<file path="src/rtl/panda_edge_capture.sv">
// Timestamps selected edges of val_i into a 32-deep first-word-fall-through FIFO; entries appear one cycle after the capture edge, a full FIFO drops new events.
// Define PANDA_EDGE_CAPTURE_DROP_COUNT_EN to build the saturating dropped-event counter; otherwise dropped_o is tied to 0.
module panda_edge_capture (
    input  logic        clk_i,
    input  logic        reset_i,
    input  logic        val_i,
    input  logic        ENABLE,
    input  logic [1:0]  EDGE_SEL,
    input  logic        rd_en_i,
    output logic [32:0] dout_o,
    output logic        valid_o,
    output logic [5:0]  count_o,
    output logic        overflow_o,
    output logic [15:0] dropped_o
);
    localparam int DEPTH = 32;

    logic        r_en_prev;
    logic        r_val_prev;
    logic [31:0] r_ts;
    logic [32:0] r_mem [DEPTH];
    logic [4:0]  r_wr_ptr;
    logic [4:0]  r_rd_ptr;
    logic [5:0]  r_count;
    logic        r_overflow;

    logic w_en_rise;
    logic w_edge_match;
    logic w_event;
    logic w_full;
    logic w_pop;
    logic w_push;
    logic w_drop;

    always_comb begin
        w_edge_match = 1'b0;
        case (EDGE_SEL)
            2'd0:    w_edge_match = val_i & ~r_val_prev;
            2'd1:    w_edge_match = ~val_i & r_val_prev;
            default: w_edge_match = val_i ^ r_val_prev;
        endcase
    end

    // The enable-rise cycle only re-arms history, so it can never capture.
    assign w_en_rise = ENABLE & ~r_en_prev;
    assign w_event   = ENABLE & r_en_prev & w_edge_match;
    assign w_full    = (r_count == 6'(DEPTH));
    assign w_pop     = rd_en_i & (r_count != 6'd0);
    assign w_push    = w_event & (~w_full | w_pop);
    assign w_drop    = w_event & w_full & ~w_pop;

    always_ff @(posedge clk_i) begin
        if (reset_i) begin
            r_en_prev  <= 1'b0;
            r_val_prev <= 1'b0;
            r_ts       <= 32'd0;
            r_wr_ptr   <= 5'd0;
            r_rd_ptr   <= 5'd0;
            r_count    <= 6'd0;
            r_overflow <= 1'b0;
        end else begin
            r_en_prev  <= ENABLE;
            r_val_prev <= val_i;
            if (w_en_rise) begin
                r_ts <= 32'd0;
            end else if (ENABLE) begin
                r_ts <= r_ts + 32'd1;
            end
            if (w_push) begin
                r_wr_ptr <= r_wr_ptr + 5'd1;
            end
            if (w_pop) begin
                r_rd_ptr <= r_rd_ptr + 5'd1;
            end
            case ({w_push, w_pop})
                2'b10:   r_count <= r_count + 6'd1;
                2'b01:   r_count <= r_count - 6'd1;
                default: r_count <= r_count;
            endcase
            if (w_en_rise) begin
                r_overflow <= 1'b0;
            end else if (w_drop) begin
                r_overflow <= 1'b1;
            end
        end
    end

    always_ff @(posedge clk_i) begin
        if (w_push && !reset_i) begin
            r_mem[r_wr_ptr] <= {val_i, r_ts};
        end
    end

    assign valid_o    = (r_count != 6'd0);
    assign count_o    = r_count;
    assign overflow_o = r_overflow;
    assign dout_o     = valid_o ? r_mem[r_rd_ptr] : 33'd0;

`ifdef PANDA_EDGE_CAPTURE_DROP_COUNT_EN
    logic [15:0] r_dropped;

    always_ff @(posedge clk_i) begin
        if (reset_i) begin
            r_dropped <= 16'd0;
        end else if (w_en_rise) begin
            r_dropped <= 16'd0;
        end else if (w_drop && (r_dropped != 16'hFFFF)) begin
            r_dropped <= r_dropped + 16'd1;
        end
    end

    assign dropped_o = r_dropped;
`else
    assign dropped_o = 16'd0;
`endif

endmodule

</file>
<file path="config.mk">
export PLATFORM = ihp-sg13g2
export DESIGN_NAME = panda_edge_capture
export DESIGN_NICKNAME = d
export VERILOG_FILES = /design/src/rtl/panda_edge_capture.sv
export SDC_FILE = /design/constraint.sdc
export NUM_CORES = 1
export LEC_CHECK = 0
export BUFFER_PORTS_ARGS = -buffer_cell sg13g2_buf_2
export CORE_ASPECT_RATIO = 2
export CORE_UTILIZATION = 45
export CTS_CLUSTER_SIZE = 7
export DETAILED_ROUTE_END_ITERATION = 10
export PLACE_DENSITY = 0.6
export SLEW_MARGIN = 20
export SYNTH_ARGS = -nofsm -noshare
export SYNTH_HDL_FRONTEND = slang
export SYNTH_SLANG_ARGS = --single-unit
</file>
<file path="constraint.sdc">
create_clock -name clk_i -period 2.95 [get_ports clk_i]
set_input_delay 0.4425 -clock clk_i [delete_from_list [all_inputs] [get_ports clk_i]]
set_output_delay 0.4425 -clock clk_i [all_outputs]
set_load 0.01 [all_outputs]
</file>
== Yosys cells after proc, flatten, opt, wreduce, memory -nomap -nowiden ==
Memories as Yosys holds them, arrays and structs flattened. A register that Yosys moved wholly into a read port is not among the register bits.
Cells that the tools add are included.

* Output and inout port bits: 57
* Input port bits: 7
* Bits in registers: 51
* Memories kept: 1
* Memory bits (writable): 1056

{| class="wikitable"
|+ Memories
! memory !! depth !! bits a word !! rd ports !! clocked after Yosys merged registers in !! wr ports !! RTL line !! text
|-
| r_mem || 32 || 33 || 1 || 1 || 1 || 21 || <nowiki>logic [32:0] r_mem [DEPTH];</nowiki>
|}

* Add/sub/neg operators: 5
* Bitwise logic cells: 16
* Reductions and logical operators: 6
* Multiplexer cells: 7
* Equality and inequality tests: 4

{| class="wikitable"
|+ Operators by type and width
! kind !! number
|-
| 33-bit two-way mux || 1
|-
| 32-bit by 1-bit adder with 32-bit output (second input constant) || 1
|-
| 6-bit one-hot mux with 2 select lines || 1
|-
| 5-bit by 1-bit adder with 5-bit output (second input constant) || 2
|-
| 5-bit two-way mux || 2
|-
| 1-bit AND || 9
|-
| 6-bit by 1-bit adder with 6-bit output (second input constant) || 1
|-
| 6-bit equality test (second input constant) || 1
|-
| 6-bit nonzero test || 1
|-
| 6-bit by 1-bit subtractor with 6-bit output (second input constant) || 1
|-
| 1-bit inverter || 5
|-
| 2-bit by 1-bit equality test with 1-bit output (second input constant) || 2
|-
| 2-bit equality test (second input constant) || 1
|-
| 2-bit zero test || 1
|-
| 1-bit two-way mux || 2
|-
| 1-bit one-hot mux with 2 select lines || 1
|-
| 2-bit nonzero test || 1
|-
| 2-bit OR reduction || 1
|-
| 1-bit logical AND || 1
|-
| 1-bit zero test || 1
|-
| 1-bit bitwise OR || 1
|-
| 1-bit XOR || 1
|}

== Logic depth before layout (Yosys ltp) ==
Gate-level depths: netlist of the first run.

* Depth in word-level cells: 8
* Mapped depth: 11
* Gate-level depth less buffers: 6

== Worst setup path before layout of the first run ==
No wires, ideal clock.

* Path kind: input-to-reg
* Start point: input port val_i
* End point: memory r_mem[27][20]
* Library setup time: 0.122 ns
* Setup slack: 1.254 ns
* Required time: 2.828 ns
* Arrival: 1.573 ns
* Stages on the path: 11
* Path buffers: 6
* Path through: buf_16 nor2b_2 a22oi_1 buf_4 buf_8 or3_1 buf_8 nor4_2 buf_8 buf_16 mux2_1

* Cells in the longest elaborated chain, start to end: 8
* Elaborated cells on any way between the ends: 10
* Those cells by class: 3 x mux; 6 x bitwise; 1 x reduce/logical

{| class="wikitable"
|+ Ends and longest elaborated chain
! item !! RTL line !! text
|-
| start: declaration || 6 || <nowiki>input logic val_i,</nowiki>
|-
| 1-bit inverter || 39 || <nowiki>2'd1: w_edge_match = ~val_i & r_val_prev;</nowiki>
|-
| 1-bit AND || 39 ||
|-
| 1-bit one-hot mux with 2 select lines (*) || 37 || <nowiki>case (EDGE_SEL)</nowiki>
|-
| 1-bit AND (*) || 46 || <nowiki>assign w_event = ENABLE & r_en_prev & w_edge_match;</nowiki>
|-
| 1-bit AND (*) || 49 || <nowiki>assign w_push = w_event & (~w_full | w_pop);</nowiki>
|-
| 1-bit logical AND (*) || 89 || <nowiki>if (w_push && !reset_i) begin</nowiki>
|-
| 1-bit two-way mux (*) || 89 ||
|-
| 1-bit two-way mux (not written as such) (*) || 90 || <nowiki>r_mem[r_wr_ptr] <= {val_i, r_ts};</nowiki>
|-
| end: declaration || 21 ||
|}

Every way passes the cells marked *; elsewhere a longest branch is shown, timed or not.

==> results.md, run 1 <==
* Run status: complete, but fails checks
* Violated checks: max-fanout violations
* Die Span X at between 300 and 400 um
* RSZ-0062 raised after global routing: false
* TritonRoute pass-1 iters at 5
* Num tapcells at 0
* Critical Path, Cell by Cell: buf_2, buf_2, buf_4, mux4_1, mux4_1, nor2_1, nor4_1, buf_1, buf_2
* Routed Wire Length at about 210000 um
* Cell count after synthesis at 3439
* Clock Latency Late Sink at ~0.43 ns
* Flip-flop and latch area at around 0.054 mm^2
* FP Rows at between 150 and 200
* CP arrival at 2.16 ns
* Most Frequent Cell on Critical Path: buf_2
* Fill count at ~11000
* Critical Path Slowest Stage Cell: dfrbpq_2
* Initial antenna violation count at 11
* Initial Util at a little under half
* CTS Buf Count at about 210
* CP top delay family: buffers and inverters
* Post-DRT Antenna Nets at 0
* Crit path kind: reg2out
* Sequential area share after synthesis at between 50% and 60%
* CORE AREA at roughly 0.21 mm^2
* GP Congestion at 0.4663
* Leak pwr at roughly 7000 nW
* DRC at 0
* Hold crit path type: reg2reg
* PnR worst setup slack at around 0.34 ns
* Via count at about 31000
* Worst-margin pin slew at a little under 0.6 ns
* Worst Path Buf+Inv at 5
* Wire length of the first global-routing pass at approximately 290000 um
* Setup TNS at 0 ns
* I/O pin count at between 60 and 70
* Yosys cell types at 39
* Relative slew slack at 76.91%
* Critical hold path startpoint: overflow_o
* Peak supply drop at approximately 18 mV
* Clk slew on worst S/H paths at around 0.020 ns
* PortBufs at 47
* Vias in the first global route at between 30000 and 40000
* Dominant synthesized flop cell: dfrbpq_1
* Root Driver: buf_16
* Largest area contributor in the netlist: dfrbpq_1
* Maxcap violations at 0
* Crit. End Element: output port
* Final setup viols at 0
* Syn Area/Cell at about 28 um^2
* H-tree levels at 5
* Cell area after synthesis at between 0.09 and 0.1 mm^2
* Area share of the largest cell type after synthesis at 56.79%
* Slowest stage delay, CP at 0.25 ns
* Via density at about 6.3
* Share of cells above drive strength 1 at 9.525%
* Area added between synthesis and finish at 17.58%
* Final net count at around 5000
* Metal3 WL at about 78000 um
* Die height at roughly 690 um
* Max-fanout violation count at 1
* WL Metal2 at around 120000 um
* Syn. warnings at 1
* Register bit total from synthesis at 1112
* Fmax at approximately 380 MHz
* Synth top area cells: dfrbpq_1 (57%), mux2_1 (20%), mux4_1 (11%)
* WL Metal4 at between 5000 and 6000 um
* Setup Skew at about 0.024 ns
* Top-count cell post-synth: dfrbpq_1
* GRT overflow at 0
* Overall global routing resource usage at approximately a tenth
* CTS tree: done
* Die Area at ~0.25 mm^2
* Power per standard cell area at between 300 and 400 mW/mm^2
* HPWL after DPL at 155400 um
* Top cells by count, synth: dfrbpq_1 (1112), mux2_1 (1082), mux4_1 (265)
* CP Launch Type: flip-flop
* Util after Layout at between 50% and 60%
* Req. time, crit path at about 2.5 ns
* Detail-routed net length per standard cell at 41.57 um
* Clk sink count at approximately 1100
* Footprint of the multi-input gates at between 0.03 and 0.04 mm^2
* Place WS at roughly 0.44 ns
* Reg-to-Reg Start: r_wr_ptr[1]
* Iter 0 DRT Violations at around 1600
* Max Buffers Root-to-Sink at 4
* Final Hold Fails at 0
* Max FO, Critical Path at 8
* Pin count of the biggest net entering global routing at 17
* Fin crit share at ~88%
* Minimum clock period at 2.606 ns
* Max Slew Vio Count at 0
[logic make-up (layout without fill, tap and decap cells)]
logic type	count (synthesis)	count (layout)	synth area share, %
other	2	1130	0.01513
AOI/OAI and AO/OA	146	146	1.518
and+or+nand+nor	351	351	3.480
DFF	1112	1112	56.79
buffers and inverters	447	827	6.692
xor gates and xnor gates	34	34	0.5145
muxes	1347	1347	30.99
[cell usage in the layout, fill, tap and decap left out, types with 10 or more instances in the layout]
cell type / netlist / final
buf_2: 88 / 159
dfrbpq_1: 1112 / 1110
nand3_1: 38 / 38
mux4_1: 265 / 265
and2_1: 20 / 19
buf_1: 170 / 364
buf_16: 32 / 209
nor2_1: 79 / 76
nor2b_1: 19 / 19
buf_4: 49 / 46
a22oi_1: 58 / 58
a21oi_1: 18 / 18
tiehi: 1 / 1112
and3_1: 10 / 10
tielo: 1 / 16
nor4_1: 24 / 20
nand2b_1: 42 / 42
nor3_1: 17 / 17
nand2_1: 34 / 34
xnor2_1: 24 / 24
nand4_1: 19 / 19
buf_8: 90 / 29
o21ai_1: 64 / 64
mux2_1: 1082 / 1082
inv_1: 16 / 17
xor2_1: 10 / 10
[timing repair]
| action | CTS | global route |
|---|---|---|
| pin swaps | 2 | 8 |
| gates resized for setup | 8 | 23 |
| hold buffers | 0 | 1 |
| gates cloned | 0 | 0 |
| setup buffers | 0 | 3 |
| endpoints found under the hold margin | 0 | 1 |
| setup endpoints to repair | 18 | 17 |
[path summary, 6_finish.rpt]
check | end | slack [ns] | depth (start not counted)
worst max-delay path | dout_o[28] | 0.34 | 9
worst min-delay path | overflow_o | 0.29 | 2
worst max register to register | r_mem[22][29] | 0.79 | 5
worst min register to register | overflow_o | 0.29 | 2
[worst min-delay path, cell delays in order, from the launching register on]
cell,delay [ns]
dfrbpq_1,0.17
a21oi_1,0.05
nor2_1,0.03
[stage by stage]
step / total power, mW / hold WS, ns / std cells / area, um^2
global placement: 23.89 / 0.2752 / 4731 / 103100
floorplan: 23.06 / 0.2869 / 4565 / 104100
global route: 39.83 / 0.2267 / 4945 / 112800
CTS: 39.06 / 0.01208 / 4941 / 112700
detailed placement: 23.89 / 0.2881 / 4731 / 103100
finish: 38.99 / 0.2906 / 4947 / 112800
[report_power, final]
part / internal [mW] / total [mW] / switching (mW)
sequential: 20.5 / 20.6 / 0.0584
combinational: 1.73 / 3.18 / 1.46
clock: 10.3 / 15.2 / 4.94
total: 32.5 / 39.0 / 6.46
[state kept, by name, summed over array words and instances (netlist names), named ones only]
| signal | count |
|---|---|
| r_ts | 32 |
| count_o | 6 |
| r_mem | 1056 |
| overflow_o | 1 |
| r_en_prev | 1 |
| r_wr_ptr | 5 |
| r_val_prev | 1 |
| r_rd_ptr | 5 |
[layer usage]
metal | track usage [%] | part of all wire, %
Metal2 | 29.43 | 60
Metal5 | 0 | 0
Metal3 | 14.50 | 38
Metal4 | 0.3466 | 2.6
[area by class of cell]
type                            count  share of cell area [%]
Inverter                           18                 0.09008
Multi-Input combinational cell   1878                   31.10
Antenna cell                        2                0.009652
Tie cell                         1128                   7.258
Clock buffer                      209                   8.405
Clock inverter                      1                0.004826
Timing Repair Buffer              599                   4.834
Sequential cell                  1112                   48.30
Note: power is estimated with default switching activity, not from simulation.
==> inputs of run 2 (changes only) <==
--- a/config.mk
+++ b/config.mk
@@ -10,7 +10,7 @@
 export CORE_UTILIZATION = 45
 export CTS_CLUSTER_SIZE = 7
 export DETAILED_ROUTE_END_ITERATION = 10
-export PLACE_DENSITY = 0.6
+export PLACE_DENSITY = 0.62
 export SLEW_MARGIN = 20
 export SYNTH_ARGS = -nofsm -noshare
 export SYNTH_HDL_FRONTEND = slang
==> constraint.sdc (replaced) <==
create_clock -name clk_i -period 2.2 [get_ports clk_i]
set_input_delay 0.33 -clock clk_i [delete_from_list [all_inputs] [get_ports clk_i]]
set_output_delay 0.33 -clock clk_i [all_outputs]
set_load 0.01 [all_outputs]
==> results.md, run 2 (synthesized netlist as in run 1, its figures left out) <==
* Die Area at 0.2487 mm^2 (unchanged)
* Most frequent cells in the layout: tiehi (1112), dfrbpq_1 (1105), mux2_1 (1070), buf_1 (322), mux4_1 (265)
* Overall global routing resource usage at 10.57% (-0.11 points)
* Die height at 688.0 um (unchanged)
* Routed Wire Length at 204100 um (-0.74%)
* Fin crit share at 104.0%
* PortBufs at 47 (unchanged)
* I/O pin count at 64 (unchanged)
* Max FFs per register at 1056 (unchanged)
* Critical Path, Cell by Cell: buf_8, buf_16, buf_8, mux4_1, a22oi_1, nand4_1, buf_1, and2_2, buf_8
* Clk slew on worst S/H paths at 0.02 ns (about the same)
* Top reg by flops: r_mem
* PnR worst setup slack at -0.08758 ns (-0.4314 ns)
* Root Driver: buf_16
* CP arrival at 1.96 ns (-0.20 ns)
* HPWL after DPL at 154300 um (-0.67%)
* Slowest stage delay, CP at 0.33 ns (+0.08 ns)
* Fill count at 10580 (-1.9%)
* Peak supply drop at 9.588 mV (-46%)
* Crit. End Element: output port
* Clock Latency Late Sink at 0.44 ns (about the same)
* Via density at 6.241 (-0.33%)
* Minimum clock period at 2.288 ns
* Detail-routed net length per standard cell at 40.45 um (-2.7%)
* Most Frequent Cell on Critical Path: buf_8
* Area added between synthesis and finish at 21.49%
* Worst-margin pin slew at 0.4369 ns (-0.1421 ns)
* Clock power frac at 38.2% (-0.9 points)
* Iter 0 DRT Violations at 1723 (+5.4%)
* DRC at 0 (unchanged)
* Most common cell after layout, fill and taps aside: tiehi
* Violated checks: max-fanout violations, negative setup slack
* Via count at 31500 (+1.7%)
* TritonRoute pass-1 iters at 5 (unchanged)
* Sw power at 8.875 mW (+37%)
* RSZ-0062 raised after global routing: true
* Run status: complete, but fails checks
* Reg-to-Reg Start: r_val_prev
* Critical hold path startpoint: val_i
* Leak pwr at 6844 nW (-1.8%)
* Power per standard cell area at 459.3 mW/mm^2 (+33%)
* Final Hold Fails at 0 (unchanged)
* Req. time, crit path at 1.87 ns (-0.64 ns)
* Clk sink count at 1112 (unchanged)
* Max FO, Critical Path at 8 (unchanged)
* FP Rows at 172 (unchanged)
* Initial antenna violation count at 5 (-6)
* Footprint of the multi-input gates at 0.03529 mm^2 (+0.61%)
* Hold crit path type: in2reg
* Vias in the first global route at 33270 (+1.2%)
* Crit path kind: reg2out
* Share of cells above drive strength 1 at 13.16% (+3.6 points)
* GP Congestion at 0.4642 (-0.45%)
* Max-fanout violation count at 1 (unchanged)
* Maxcap violations at 0 (unchanged)
* Setup TNS at -0.3706 ns (-0.3706 ns)
* Hold slack at 0.1538 ns (-0.1368 ns)
* Critical Path Slowest Stage Cell: nand4_1
* Logic gate share of total power at 10.3% (+2.1 points)
* Flip-flop and latch area at 0.05449 mm^2 (about the same)
* Switch share at 16.58% (+0.024 points)
* CP Launch Type: flip-flop
* Num tapcells at 0 (unchanged)
* Pin count of the biggest net entering global routing at 17 (unchanged)
* Max Buffers Root-to-Sink at 4 (unchanged)
* CORE AREA at 0.2119 mm^2 (unchanged)
* Wire length of the first global-routing pass at 289800 um (-0.46%)
* Register share of total power at 51.5% (-1.2 points)
* Initial Util at 45.27% (unchanged)
* Final net count at 5052 (+2.0%)
* Fmax at 437.1 MHz
* Max Slew Vio Count at 0 (unchanged)
* Util after Layout at 55.00% (+1.8 points)
* Int Pwr at 44.65 mW (+37%)
* CTS tree: done
* Setup Skew at 0.02240 ns (-0.001641 ns)
* Post-DRT Antenna Nets at 0 (unchanged)
* Die Span X at 361.5 um (unchanged)
* Relative slew slack at 82.58% (+5.7 points)
* CTS Buf Count at 208 (unchanged)
* Final setup viols at 8 (+8)
* GRT overflow at 0 (unchanged)
* H-tree levels at 5 (unchanged)
-- run 2: cell count changes in the layout (fill, tap and decap cells not counted), sizes merged --
| cell | previous run | this run |
|---|---|---|
| buf | 807 | 907 |
-- run 2: worst paths after layout --
path,end,slack [ns],depth (start not counted)
worst max-delay path,dout_o[21],-0.09,9
worst min-delay path,r_val_prev,0.15,2
worst max register to register,r_mem[15][12],0.24,8
worst min register to register,overflow_o,0.31,2
-- run 2: critical path: cells and delay by family (launching register included) --
family | cells | cell delay (ns)
AO/OA/AOI/OAI | 1 | 0.23
flip-flops | 1 | 0.20
AND/OR/NAND/NOR | 2 | 0.43
buffers and inverters | 5 | 0.47
multiplexers | 1 | 0.21
-- run 2: cell type report --
class                      count  share of cell area [%]
sequential                  1112                   46.75
multi-input combinational   1878                   30.28
inverter                      18                 0.08718
timing repair buffer         699                   7.703
clock buffer                 209                   8.135
clock inverter                 1                0.004671
tie                         1128                   7.025
antenna                        2                0.009341
-- run 2: per-stage QoR --
stage               std cells  power, mW  area (um^2)  setup WS, ns
global placement         4789      32.17       104200     -0.001440
global route             5045      54.65       116500       -0.2918
CTS                      5032      53.45       115900       -0.2117
finish                   5047      53.53       116500      -0.08758
floorplan                4565      30.93       104100        0.6170
detailed placement       4789      32.16       104200      -0.03356
-- run 2: layer usage --
layer	up-vias	track usage [%]	wire (um)
Metal1	15870	-	-
Metal2	15060	29.12	121400
Metal3	570	14.42	77510
Metal4	3	0.2434	5225
Metal5	-	0	40
-- run 2: power groups by stage --
| stage | Sequential (mW) | Clock, mW | Combinational [mW] |
|---|---|---|---|
| after detailed placement | 27.8 | 0 | 4.40 |
| after global placement | 27.8 | 0 | 4.41 |
| after global routing | 27.6 | 21.3 | 5.78 |
| after floorplan | 27.7 | 0 | 3.20 |
| after CTS | 27.6 | 20.5 | 5.35 |
| final | 27.6 | 20.5 | 5.52 |
-- run 2: what timing repair did --
action,CTS,global route
hold buffers,1,0
gates resized for setup,246,63
setup endpoints to repair,34,34
setup buffers,36,18
endpoints found under the hold margin,2,0
pin swaps,72,39
==> inputs of run 3 (changes only) <==
--- a/config.mk
+++ b/config.mk
@@ -5,12 +5,13 @@
 export SDC_FILE = /design/constraint.sdc
 export NUM_CORES = 1
 export LEC_CHECK = 0
+export ABC_AREA = 1
 export BUFFER_PORTS_ARGS = -buffer_cell sg13g2_buf_2
-export CORE_ASPECT_RATIO = 2
+export CORE_ASPECT_RATIO = 1.25
 export CORE_UTILIZATION = 45
 export CTS_CLUSTER_SIZE = 7
 export DETAILED_ROUTE_END_ITERATION = 10
-export PLACE_DENSITY = 0.62
+export PLACE_DENSITY = 0.6
 export SLEW_MARGIN = 20
 export SYNTH_ARGS = -nofsm -noshare
 export SYNTH_HDL_FRONTEND = slang
==> constraint.sdc (replaced) <==
create_clock -name clk_i -period 2.5 [get_ports clk_i]
set_input_delay 0.375 -clock clk_i [delete_from_list [all_inputs] [get_ports clk_i]]
set_output_delay 0.375 -clock clk_i [all_outputs]
set_load 0.01 [all_outputs]
==> results.md, run 3 <==
* Wire length of the first global-routing pass at 348800 um (+20%)
* Critical Path Slowest Stage Cell: a221oi_1
* Max FO, Critical Path at 8 (unchanged)
* Hold depth at 2 (unchanged)
* Register bit total from synthesis at 1112 (unchanged)
* Overall global routing resource usage at 12.16% (+1.6 points)
* Relative slew slack at 81.60% (-0.97 points)
* CORE AREA at 0.2127 mm^2 (+0.38%)
* Die Span X at 449.4 um (+24%)
* DRC at 0 (unchanged)
* Fin crit share at 98.82%
* Yosys cell types at 29 (-26%)
* Fmax at 404.8 MHz
* Final net count at 8033 (+59%)
* Die Area at 0.2485 mm^2 (about the same)
* Dominant synthesized flop cell: dfrbpq_1
* Syn Area/Cell at 15.63 um^2 (-44%)
* CP arrival at 2.10 ns (+0.14 ns)
* Antenna cells at 0 (-2)
* Most frequent cells in the layout: o21ai_1 (1430), nand2_1 (1217), tiehi (1112), dfrbpq_1 (1108), buf_1 (608)
* Mux share of post-synthesis cell area at 0% (-31 points)
* Via density at 5.903 (-5.4%)
* RR Endpoint: r_mem[25][21]
* PortBufs at 47 (unchanged)
* Pin count of the biggest net entering global routing at 17 (unchanged)
* Num tapcells at 0 (unchanged)
* Via count at 47380 (+50%)
* CP Launch Type: flip-flop
* Post-DRT Antenna Nets at 0 (unchanged)
* CTS tree: done
* HPWL after DPL at 179600 um (+16%)
* Leak pwr at 6360 nW (-7.1%)
* GP Congestion at 0.4522 (-2.6%)
* R2R setup slack at 0.32 ns (+0.08 ns)
* Worst Path Buf+Inv at 6 (+1)
* Slowest stage delay, CP at 0.36 ns (+0.03 ns)
* Setup Skew at 0.02527 ns (+0.002871 ns)
* Iter 0 DRT Violations at 2973 (+73%)
* Max Buffers Root-to-Sink at 4 (unchanged)
* Hold crit path type: in2reg
* Top cells by count, synth: o21ai_1 (1430), nand2_1 (1223), dfrbpq_1 (1112)
* Clk slew on worst S/H paths at 0.02 ns (about the same)
* Place WS at -0.01081 ns (+0.02275 ns)
* Util after Layout at 58.08% (+3.1 points)
* Minimum clock period at 2.471 ns
* Combinational family with the most area after synthesis: compound AO/OA/AOI/OAI gates
* Most Frequent Cell on Critical Path: buf_8
* Max Slew Vio Count at 0 (unchanged)
* Levels on crit path at 11 (+2)
* CP top delay family: buffers and inverters
* Most common cell after layout, fill and taps aside: o21ai_1
* Vias in the first global route at 46330 (+39%)
* Run status: complete, but fails checks
* Final setup viols at 0 (-8)
* RSZ-0062 raised after global routing: true
* Area share of the largest cell type after synthesis at 56.39% (-0.40 points)
* Cell area after synthesis at 0.09661 mm^2 (+0.71%)
* Top-count cell post-synth: o21ai_1
* Sequential area share after synthesis at 56.39% (-0.40 points)
* Req. time, crit path at 2.12 ns (+0.25 ns)
* Critical Path End: dout_o[8]
* Power per standard cell area at 391.3 mW/mm^2 (-15%)
* Peak supply drop at 13.04 mV (+36%)
* Post-synthesis compound-gate area fraction at 19.28% (+18 points)
* Max-fanout violation count at 1 (unchanged)
* FP Rows at 136 (-21%)
* Crit. End Element: output port
* Die height at 553.0 um (-20%)
* Area added between synthesis and finish at 27.88%
* Violated checks: max-fanout violations
* H-tree levels at 5 (unchanged)
* Routed Wire Length at 238200 um (+17%)
* GRT overflow at 0 (unchanged)
* Max FFs per register at 1056 (unchanged)
* Critical Path, Cell by Cell: buf_8, buf_16, buf_8, buf_8, a21o_1, a21oi_2, o21ai_1, nand3_1, a221oi_1, buf_2, buf_8
* Final Hold Fails at 0 (unchanged)
* PnR worst setup slack at 0.02942 ns (+0.1170 ns)
* Largest area contributor in the netlist: dfrbpq_1
* Simple-gate portion of the synthesized area at 16.98% (+13 points)
* Detail-routed net length per standard cell at 29.67 um (-27%)
* Share of cells above drive strength 1 at 10.60% (-2.6 points)
* Clock Latency Late Sink at 0.44 ns (about the same)
* Reg-to-Reg Start: r_en_prev
* Maxcap violations at 0 (unchanged)
* CTS Buf Count at 208 (unchanged)
* Initial antenna violation count at 4 (-1)
* Worst-margin pin slew at 0.4613 ns (+0.02437 ns)
* Root Driver: buf_16
* Clk sink count at 1112 (unchanged)
* R2R depth at 12 (+4)
* Top reg by flops: r_mem
* XOR/XNOR share of the synthesized area at 0.1202% (-0.39 points)
* TritonRoute pass-1 iters at 5 (unchanged)
* Initial Util at 45.42% (+0.15 points)
* Crit path kind: reg2out
* Cell count after synthesis at 6181 (+80%)
* I/O pin count at 64 (unchanged)
* Syn. warnings at 1 (unchanged)
* Synth top area cells: dfrbpq_1 (56%), o21ai_1 (13%), nand2_1 (9.2%)
## run 3: worst reg2reg max path, delay by kind of cell (launching register included)
kind / cells / stage delay [ns]
and+or+nand+nor: 6 / 0.98
buffers and inverters: 5 / 0.70
DFF: 1 / 0.27
AOI/OAI and AO/OA: 1 / 0.10
## run 3: area by class of cell
| type | instances | area [um^2] |
|---|---|---|
| sequential | 1112 | 54480 |
| timing repair buffer | 1161 | 13950 |
| inverter | 343 | 1901 |
| fill | 11260 | 89160 |
| multi-input combinational | 4072 | 35540 |
| clock buffer | 209 | 9480 |
| tie | 1128 | 8187 |
| clock inverter | 1 | 5.443 |
## run 3: worst min path at each step
stage / from / end / slack (ns)
finish: reset_i / r_val_prev / 0.20
global route: reset_i / r_val_prev / 0.04
CTS: reset_i / r_val_prev / 0.08
detailed placement: r_rd_ptr[4] / flip-flop / 0.28
global placement: r_rd_ptr[4] / flip-flop / 0.27
floorplan: r_rd_ptr[4] / flip-flop / 0.26
## run 3: metal layers
metal	track usage (%)	routed length, um
Metal2	30.10	124700
Metal5	0	34
Metal4	0.1422	9673
Metal3	19.37	103700
## run 3: report_power, final
group	switching [mW]	total [mW]	internal, mW
sequential	0.0465	24.3	24.2
combinational	3.36	6.05	2.69
clock	5.88	18.0	12.2
## run 3: metrics by stage
step                      power (mW)  TNS [ns]  std cells  cell area [um^2]  hold WS [ns]
after detailed placement       29.20  -0.01081       7772            110000        0.2779
after global routing           49.64    -5.500       8026            123500       0.04174
after floorplan                26.94         0       7307            104800        0.2571
after global placement         29.17         0       7769            110000        0.2719
final                          48.35         0       8026            123500        0.2045
after CTS                      47.79    -1.156       8014            122000       0.08238
## run 3: cells by family (layout without fill, tap and decap cells)
logic type	count (synthesis)	count (layout)
AND/OR/NAND/NOR	2063	2063
AO/OA/AOI/OAI	2001	2001
flip-flops	1112	1112
buffers and inverters	995	1714
XOR/XNOR	8	8
other	2	1128
## run 3: timing repair
| action | 4_1_cts | 5_1_grt |
|---|---|---|
| hold buffers | 0 | 0 |
| pin swaps | 84 | 108 |
| endpoints found under the setup margin | 33 | 33 |
| resized for setup | 344 | 192 |
| setup buffers | 32 | 14 |
| cloned | 0 | 0 |
